**src/rtl/reglog_master.sv**
```systemverilog
// reglog_master: single-command initiator for the 6x16 register-log file; define REGLOG_MASTER_SAT_EN for saturating ADD.
// Latency accept->rsp_valid: 1 cycle on address error, 2 for READ/WRITE, 3 for ADD/CLR.
// Backpressure: one command in flight; cmd_ready only in IDLE, RESP held until rsp_ready.
module reglog_master #(
  parameter int ADDR_W   = 3,
  parameter int MAX_ADDR = 5,
  parameter int DATA_W   = 16
) (
  input  logic              clk,
  input  logic              reset,
  input  logic              cmd_valid,
  output logic              cmd_ready,
  input  logic [1:0]        cmd_op,
  input  logic [ADDR_W-1:0] cmd_addr,
  input  logic [DATA_W-1:0] cmd_data,
  output logic              rsp_valid,
  input  logic              rsp_ready,
  output logic [DATA_W-1:0] rsp_data,
  output logic              rsp_err,
  output logic [ADDR_W-1:0] reglog_addr,
  output logic              reglog_wren,
  output logic [DATA_W-1:0] reglog_in,
  input  logic [DATA_W-1:0] reglog_out
);

  typedef enum logic [1:0] {IDLE, RD, WR, RESP} state_t;

  localparam logic [1:0] OP_READ  = 2'b00;
  localparam logic [1:0] OP_WRITE = 2'b01;
  localparam logic [1:0] OP_ADD   = 2'b10;
  localparam logic [1:0] OP_CLR   = 2'b11;

  state_t            state_q, state_d;
  logic [1:0]        op_q, op_d;
  logic [DATA_W-1:0] data_q, data_d;
  logic [DATA_W-1:0] old_q, old_d;
  logic [DATA_W-1:0] rsp_data_q, rsp_data_d;
  logic              rsp_err_q, rsp_err_d;
  logic [ADDR_W-1:0] reglog_addr_q, reglog_addr_d;
  logic              reglog_wren_q, reglog_wren_d;
  logic [DATA_W-1:0] reglog_in_q, reglog_in_d;

  logic              cmd_fire;
  logic              rsp_fire;
  logic              addr_bad;
  logic [DATA_W-1:0] add_res;
  logic [DATA_W-1:0] clr_res;

  assign cmd_ready   = (state_q == IDLE);
  assign rsp_valid   = (state_q == RESP);
  assign rsp_data    = rsp_data_q;
  assign rsp_err     = rsp_err_q;
  assign reglog_addr = reglog_addr_q;
  assign reglog_wren = reglog_wren_q;
  assign reglog_in   = reglog_in_q;

  assign cmd_fire = cmd_valid && cmd_ready;
  assign rsp_fire = rsp_valid && rsp_ready;
  assign addr_bad = (int'(cmd_addr) > MAX_ADDR);

  // Read-modify-write results are formed from the live file output during RD.
`ifdef REGLOG_MASTER_SAT_EN
  logic [DATA_W:0] add_sum;
  assign add_sum = {1'b0, reglog_out} + {1'b0, data_q};
  assign add_res = add_sum[DATA_W] ? {DATA_W{1'b1}} : add_sum[DATA_W-1:0];
`else
  assign add_res = reglog_out + data_q;
`endif
  assign clr_res = reglog_out & ~data_q;

  always_comb begin
    state_d       = state_q;
    op_d          = op_q;
    data_d        = data_q;
    old_d         = old_q;
    rsp_data_d    = rsp_data_q;
    rsp_err_d     = rsp_err_q;
    reglog_addr_d = reglog_addr_q;
    reglog_wren_d = 1'b0;
    reglog_in_d   = reglog_in_q;

    case (state_q)
      IDLE: begin
        if (cmd_fire) begin
          op_d   = cmd_op;
          data_d = cmd_data;
          if (addr_bad) begin
            state_d    = RESP;
            rsp_err_d  = 1'b1;
            rsp_data_d = '0;
          end else if (cmd_op == OP_WRITE) begin
            state_d       = WR;
            reglog_addr_d = cmd_addr;
            reglog_in_d   = cmd_data;
            reglog_wren_d = 1'b1;
          end else begin
            state_d       = RD;
            reglog_addr_d = cmd_addr;
          end
        end
      end

      RD: begin
        old_d = reglog_out;
        case (op_q)
          OP_ADD: begin
            state_d       = WR;
            reglog_in_d   = add_res;
            reglog_wren_d = 1'b1;
          end
          OP_CLR: begin
            state_d       = WR;
            reglog_in_d   = clr_res;
            reglog_wren_d = 1'b1;
          end
          default: begin
            state_d    = RESP;
            rsp_data_d = reglog_out;
            rsp_err_d  = 1'b0;
          end
        endcase
      end

      WR: begin
        state_d    = RESP;
        rsp_err_d  = 1'b0;
        rsp_data_d = (op_q == OP_WRITE) ? reglog_in_q : old_q;
      end

      RESP: begin
        if (rsp_fire) begin
          state_d = IDLE;
        end
      end

      default: state_d = IDLE;
    endcase
  end

  always_ff @(posedge clk or posedge reset) begin
    if (reset) begin
      state_q       <= IDLE;
      op_q          <= OP_READ;
      data_q        <= '0;
      old_q         <= '0;
      rsp_data_q    <= '0;
      rsp_err_q     <= 1'b0;
      reglog_addr_q <= '0;
      reglog_wren_q <= 1'b0;
      reglog_in_q   <= '0;
    end else begin
      state_q       <= state_d;
      op_q          <= op_d;
      data_q        <= data_d;
      old_q         <= old_d;
      rsp_data_q    <= rsp_data_d;
      rsp_err_q     <= rsp_err_d;
      reglog_addr_q <= reglog_addr_d;
      reglog_wren_q <= reglog_wren_d;
      reglog_in_q   <= reglog_in_d;
    end
  end

endmodule

```
**config.mk**
```make
export PLATFORM = ihp-sg13g2
export DESIGN_NAME = reglog_master
export DESIGN_NICKNAME = d
export VERILOG_FILES = /design/src/rtl/reglog_master.sv
export SDC_FILE = /design/constraint.sdc
export NUM_CORES = 1
export LEC_CHECK = 0
export ABC_AREA = 1
export BUFFER_PORTS_ARGS = -buffer_cell sg13g2_buf_2
export CAP_MARGIN = 0
export CORE_ASPECT_RATIO = 1.25
export CORE_MARGIN = 22
export CORE_UTILIZATION = 42
export DETAILED_ROUTE_END_ITERATION = 7
export GPL_TIMING_DRIVEN = 1
export SKIP_LAST_GASP = 1
export SLEW_MARGIN = 5
export SYNTH_ARGS = -nofsm -noshare
export SYNTH_HDL_FRONTEND = slang
export SYNTH_SLANG_ARGS = --single-unit
```
**constraint.sdc**
```tcl
create_clock -name clk -period 2.5 [get_ports clk]
set_input_delay 0.25 -clock clk [delete_from_list [all_inputs] [get_ports clk]]
set_output_delay 0.25 -clock clk [all_outputs]
set_load 0.02 [all_outputs]
```
Yosys cells after proc, flatten, opt, wreduce, memory -nomap -nowiden:

Cells that the tools add are included.

* bits in registers: 73
* input port bits: 41
* output and inout bits: 39
* word-level logic and storage cells: 64

* reduce and logical (&&, ||, !) cells: 11
* bitwise operators: 3
* equal/unequal tests: 14
* add/subtract/negate cells: 1
* muxes and demuxes: 25
* magnitude comparators: 1

Operators with widths (number)
* $mux 16: 7
* $pmux 16 s2: 2
* $pmux 16 s3: 1
* $add 16x16->16: 1
* $and 16x16->16: 1
* $not 16->16: 1
* $eq 2x2->1 const B: 4
* $mux 1: 8
* $mux 2: 4
* $ne 2x1->1 const B: 4
* $pmux 2 s4: 1
* $eq 2x1->1 const B: 3
* $reduce_and 5->1: 1
* $ne 2x2->1 const B: 2
* $reduce_and 2->1: 2
* $reduce_and 4->1: 1
* $gt 3x3->1 const B: 1
* $ne 3x3->1 const B: 1
* $pmux 1 s3: 1
* $reduce_and 3->1: 1
* $reduce_bool 3->1: 1
* $logic_and 1x1->1: 2
* $logic_not 2->1: 1
* $pmux 1 s2: 1
* other kinds (3): 3

Longest topological paths before layout:

* depth in word-level cells: 5
* mapped depth: 36
* mapped depth without buffers: 36

Worst setup path after synthesis:

Ideal clock, no wire load.

* path kind: input to register
* start point: in reglog_out[1]
* end point: reg reglog_in_q[15] (netlist: reglog_in[15])
* path slack: 0.485 ns
* required time: 2.379 ns
* cell stages on the path: 35
* library setup time: 0.121 ns
* buffers on the path: 0
* arrival: 1.894 ns
* cells stage by stage: xor2_1 > nand2_2 > nand2_2 > nand2_2 > nand2_2 > nand2_2 > nand2_2 > nand2_2 > nand2_2 > nand2_2 > nand2_2 > nand2_2 > nand2_2 > nand2_2 > nand2_2 > nand2_2 > nand2_2 > nand2_2 > nand2_2 > nand2_2 > nand2_2 > nand2_2 > nand2_2 > nand2_2 > nand2_2 > nand2_2 > nand2_2 > nand2_2 > nand2_2 > nand2_1 > nand2_2 > nand2_1 > nand2_1 > nand3_1 > a21oi_2

* longest elaborated chain between the ends: 3

RTL lines
* from (decl): RTL line 23 `input logic [DATA_W-1:0] reglog_out`
* $add 16x16->16: RTL line 67 `assign add_res = reglog_out + data_q;`
* $pmux 16 s2: RTL line 105 `case (op_q)`
* $pmux 16 s2: RTL line 82 `case (state_q)`
* to (signal assigned): RTL line 160 `reglog_in_q <= reglog_in_d;`
* to (decl): RTL line 41 `logic [DATA_W-1:0] reglog_in_q, reglog_in_d;`

Every way passes these cells.
A chain may end at the register's enable or synchronous reset.

Final worst setup path:

* start point: reg data_q[1]
* end point: reg reglog_in_q[15] (netlist: reglog_in[15])

* longest elaborated chain between the ends: 3

RTL lines
* from (decl): RTL line 35 `logic [DATA_W-1:0] data_q, data_d;`
* from (signal assigned): RTL line 154 `data_q <= data_d;`
* $add 16x16->16: RTL line 67
* $pmux 16 s2: RTL line 105
* $pmux 16 s2: RTL line 82

Every way passes these cells.

==> flow_summary.ini <==
[status]
status = complete, but fails checks
violations = max-fanout violations

[grt]
overflow = 0
grt_pass1_wl_mm = 24.64
antenna_found_initial = 0
grt_max_degree = 17
grt_pass1_vias = 3688
grt_use_total_pct = 7.155

[timing]
drv_fanout = 1
final-hold-violation-count = 0
fin_crit_sh_pct = 87.90
finalCriticalPeriod_ns = 2.198
worst_slew_pin_slew_ns = 0.3935
setup_viol = 0
relSlewSlack_pct = 84.31
max_freq_mhz = 455.0
tns_ns = 0
fin_skew_ns = 0.01232
rsz0062_at_grt = no
maxSlewViolCount = 0

[critical_path]
max_stage_delay_ns = 0.20
critPathSlowestCell = dfrbpq_1
critPathMaxFanout = 3
start_kind = flop
cpMostUsedCell = nand2_2
arrival_ns = 2.36
crit_type = reg2reg
endpoint_kind = flop
worstPathRequired_ns = 2.67

[detailed_routing]
ant_nets = 0
drc = 0
route.metal4.wl_um = 767
num_vias = 3527
dr_wl_metal3_mm = 7.037
wl_per_cell_um = 26.87
wirelength_mm = 16.07
metal2Wirelength_mm = 8.264
routed.top_layer = Metal5
drt-initial-drc-count = 155
vias_per_cell = 5.898
firstDrtPassIters = 4

[synthesis]
syn_inst = 478
synth.avg_cell_area_um2 = 15.22
synth_top_cell_by_area = dfrbpq_1
synth_area_leaders = dfrbpq_1, nand2_1, a21oi_1
synth_nets = 519
synth_area_um2 = 7274
yosysWarnings = 1
synthXorXnorAreaFrac_pct = 4.390
ys_types = 23
synth_mux_area_share_pct = 3.991
yosysSeqAreaShare_pct = 49.17
synth_top_area_share_pct = 49.17
yosys.area_share.simple_pct = 19.51
synth_compound_area_share_pct = 15.91
synth_comb_area_leader = simple AND/OR/NAND/NOR gates
synth-seq-cells = 73

[power_and_ir_drop]
irDropWorstVdd_v = 0.009619
p_leak_nw = 553.9
p_per_area_nw_per_um2 = 683.1

[clock_tree]
numClockSinks = 73
cts_tree = built
clk_latency_ns = 0.29
cts-resized-gates = 0
cts-buffers-inserted = 17
cts.root.buffer_cell = buf_8
clk_pin_slew_worst_paths_ns = 0.03
cts_max_level = 4
postCtsSetupBuffers = 0
postCtsHoldBufs = 0
clockBufferDepth = 2

[die]
tap_cells = 0
ios = 80
start_util_pct = 43.06
rows = 38
die-area_um2 = 30910
core_area_um2 = 16890
fp.dieH_um = 191.1
die_x_um = 161.7

[cells_and_area]
final_nets = 634
finalCoreUtilization_pct = 52.56
syn2layout_area_growth_pct = 22.05
drive_gt1_share_pct = 21.07
antenna_cells = 0
final.fill_count = 984

[placed_design]
hpwl_mm = 12.76
portBuffers = 79
gp_congestion = 0.5577

[flow_run]
drv_cap = 0

[hold_path]
hp-class = in2reg
## cell usage after synthesis
cell       n
xnor2_1   14
a22oi_1   11
dfrbpq_1  73
inv_1     59
buf_1     21
a221oi_1   1
nand3_1   26
nor2_1    15
a21oi_2    1
nor2b_1    5
xor2_1     8
nand2_2   29
mux2_1    16
nand2_1   76
a21oi_1   46
nor3_1     4
buf_4      1
o21ai_1   40
nand4_1    1
buf_8      1
a21o_1    18
or4_1      1
nand2b_1  11
## final timing paths
check / startpoint / endpoint / slack, ns / cells past startpoint
hold / removal: cmd_data[0] / data_q[0] / 0.13 / 3
setup reg to reg: data_q[1] / reglog_in[15] / 0.30 / 33
hold reg to reg: old_q[2] / old_q[2] / 0.30 / 2
max in group asynchronous: reset / data_q[4] / 1.64 / 4
min in group asynchronous: reset / reglog_in[0] / 0.31 / 2
setup / recovery: data_q[1] / reglog_in[15] / 0.30 / 33
## metrics by stage
stage	area, um2	std cells	setup slack (ns)	hold WS (ns)	total power, mW
2_1_floorplan	7274	478	0.4854	0.2805	4.047
3_3_place_gp	8090	574	0.2749	0.2921	4.669
3_5_place_dp	8090	574	0.1923	0.2949	4.718
4_1_cts	8878	598	0.2915	0.1051	6.116
5_1_grt	8878	598	0.08933	0.1230	6.432
6_report	8878	598	0.3024	0.1344	6.065
## power by group
| part | switching, mW | internal [mW] |
|---|---|---|
| clock | 0.408 | 0.964 |
| sequential | 0.205 | 2.36 |
| combinational | 1.28 | 0.841 |
| total | 1.90 | 4.17 |
## critical path: cells and delay by family (launching register included)
kind	cells	cell delay, ns
AO/OA/AOI/OAI	1	0.07
AND/OR/NAND/NOR	31	1.62
flip-flops	1	0.20
XOR/XNOR	1	0.18
## flip-flops by register name, indices dropped and copies added, names as in the netlist
| name | flops |
|---|---|
| state_q | 2 |
| reglog_wren | 1 |
| rsp_data | 16 |
| old_q | 16 |
| data_q | 16 |
| rsp_err | 1 |
| op_q | 2 |
| reglog_in | 16 |
| reglog_addr | 3 |
## routing by layer
| metal | global-route usage (%) | vias up |
|---|---|---|
| Metal1 | - | 1851 |
| Metal2 | 17.76 | 1579 |
| Metal3 | 11.08 | 95 |
| Metal4 | 0.6500 | 2 |
| Metal5 | 0 | - |
## layout make-up
cell class              instances  area [um2]  share of cell area (%)
flip-flops and latches         73        3576                   40.28
multi-input cells             323        3186                   35.89
repair buffers                119        1007                   11.34
clock buffers                  17       749.3                   8.441
inverters                      59       321.1                   3.617
clock inverters                 7       38.10                  0.4292
## cell usage in the layout (no fill, tap or decap)
master / synthesis / layout
dfrbpq_1: 73 / 73
nand2b_1: 11 / 11
mux2_1: 16 / 16
nand2_2: 29 / 29
nor2b_1: 5 / 5
nand3_1: 26 / 26
xor2_1: 8 / 8
a221oi_1: 1 / 1
a22oi_1: 11 / 11
a21oi_2: 1 / 1
nor3_1: 4 / 4
nand2_1: 76 / 76
buf_8: 1 / 1
a21o_1: 18 / 18
buf_16: 0 / 16
nand4_1: 1 / 1
o21ai_1: 40 / 40
or4_1: 1 / 1
inv_1: 59 / 66
buf_2: 0 / 79
a21oi_1: 46 / 46
buf_1: 21 / 40
xnor2_1: 14 / 14
nor2_1: 15 / 15
## cells by family (layout without fill, tap and decap cells)
family	count (synthesis)	in the layout
AO/OA/AOI/OAI	117	117
buffers and inverters	82	202
AND/OR/NAND/NOR	168	168
multiplexers	16	16
XOR/XNOR	22	22
flip-flops	73	73
Note: power is estimated with default switching activity, not from simulation.
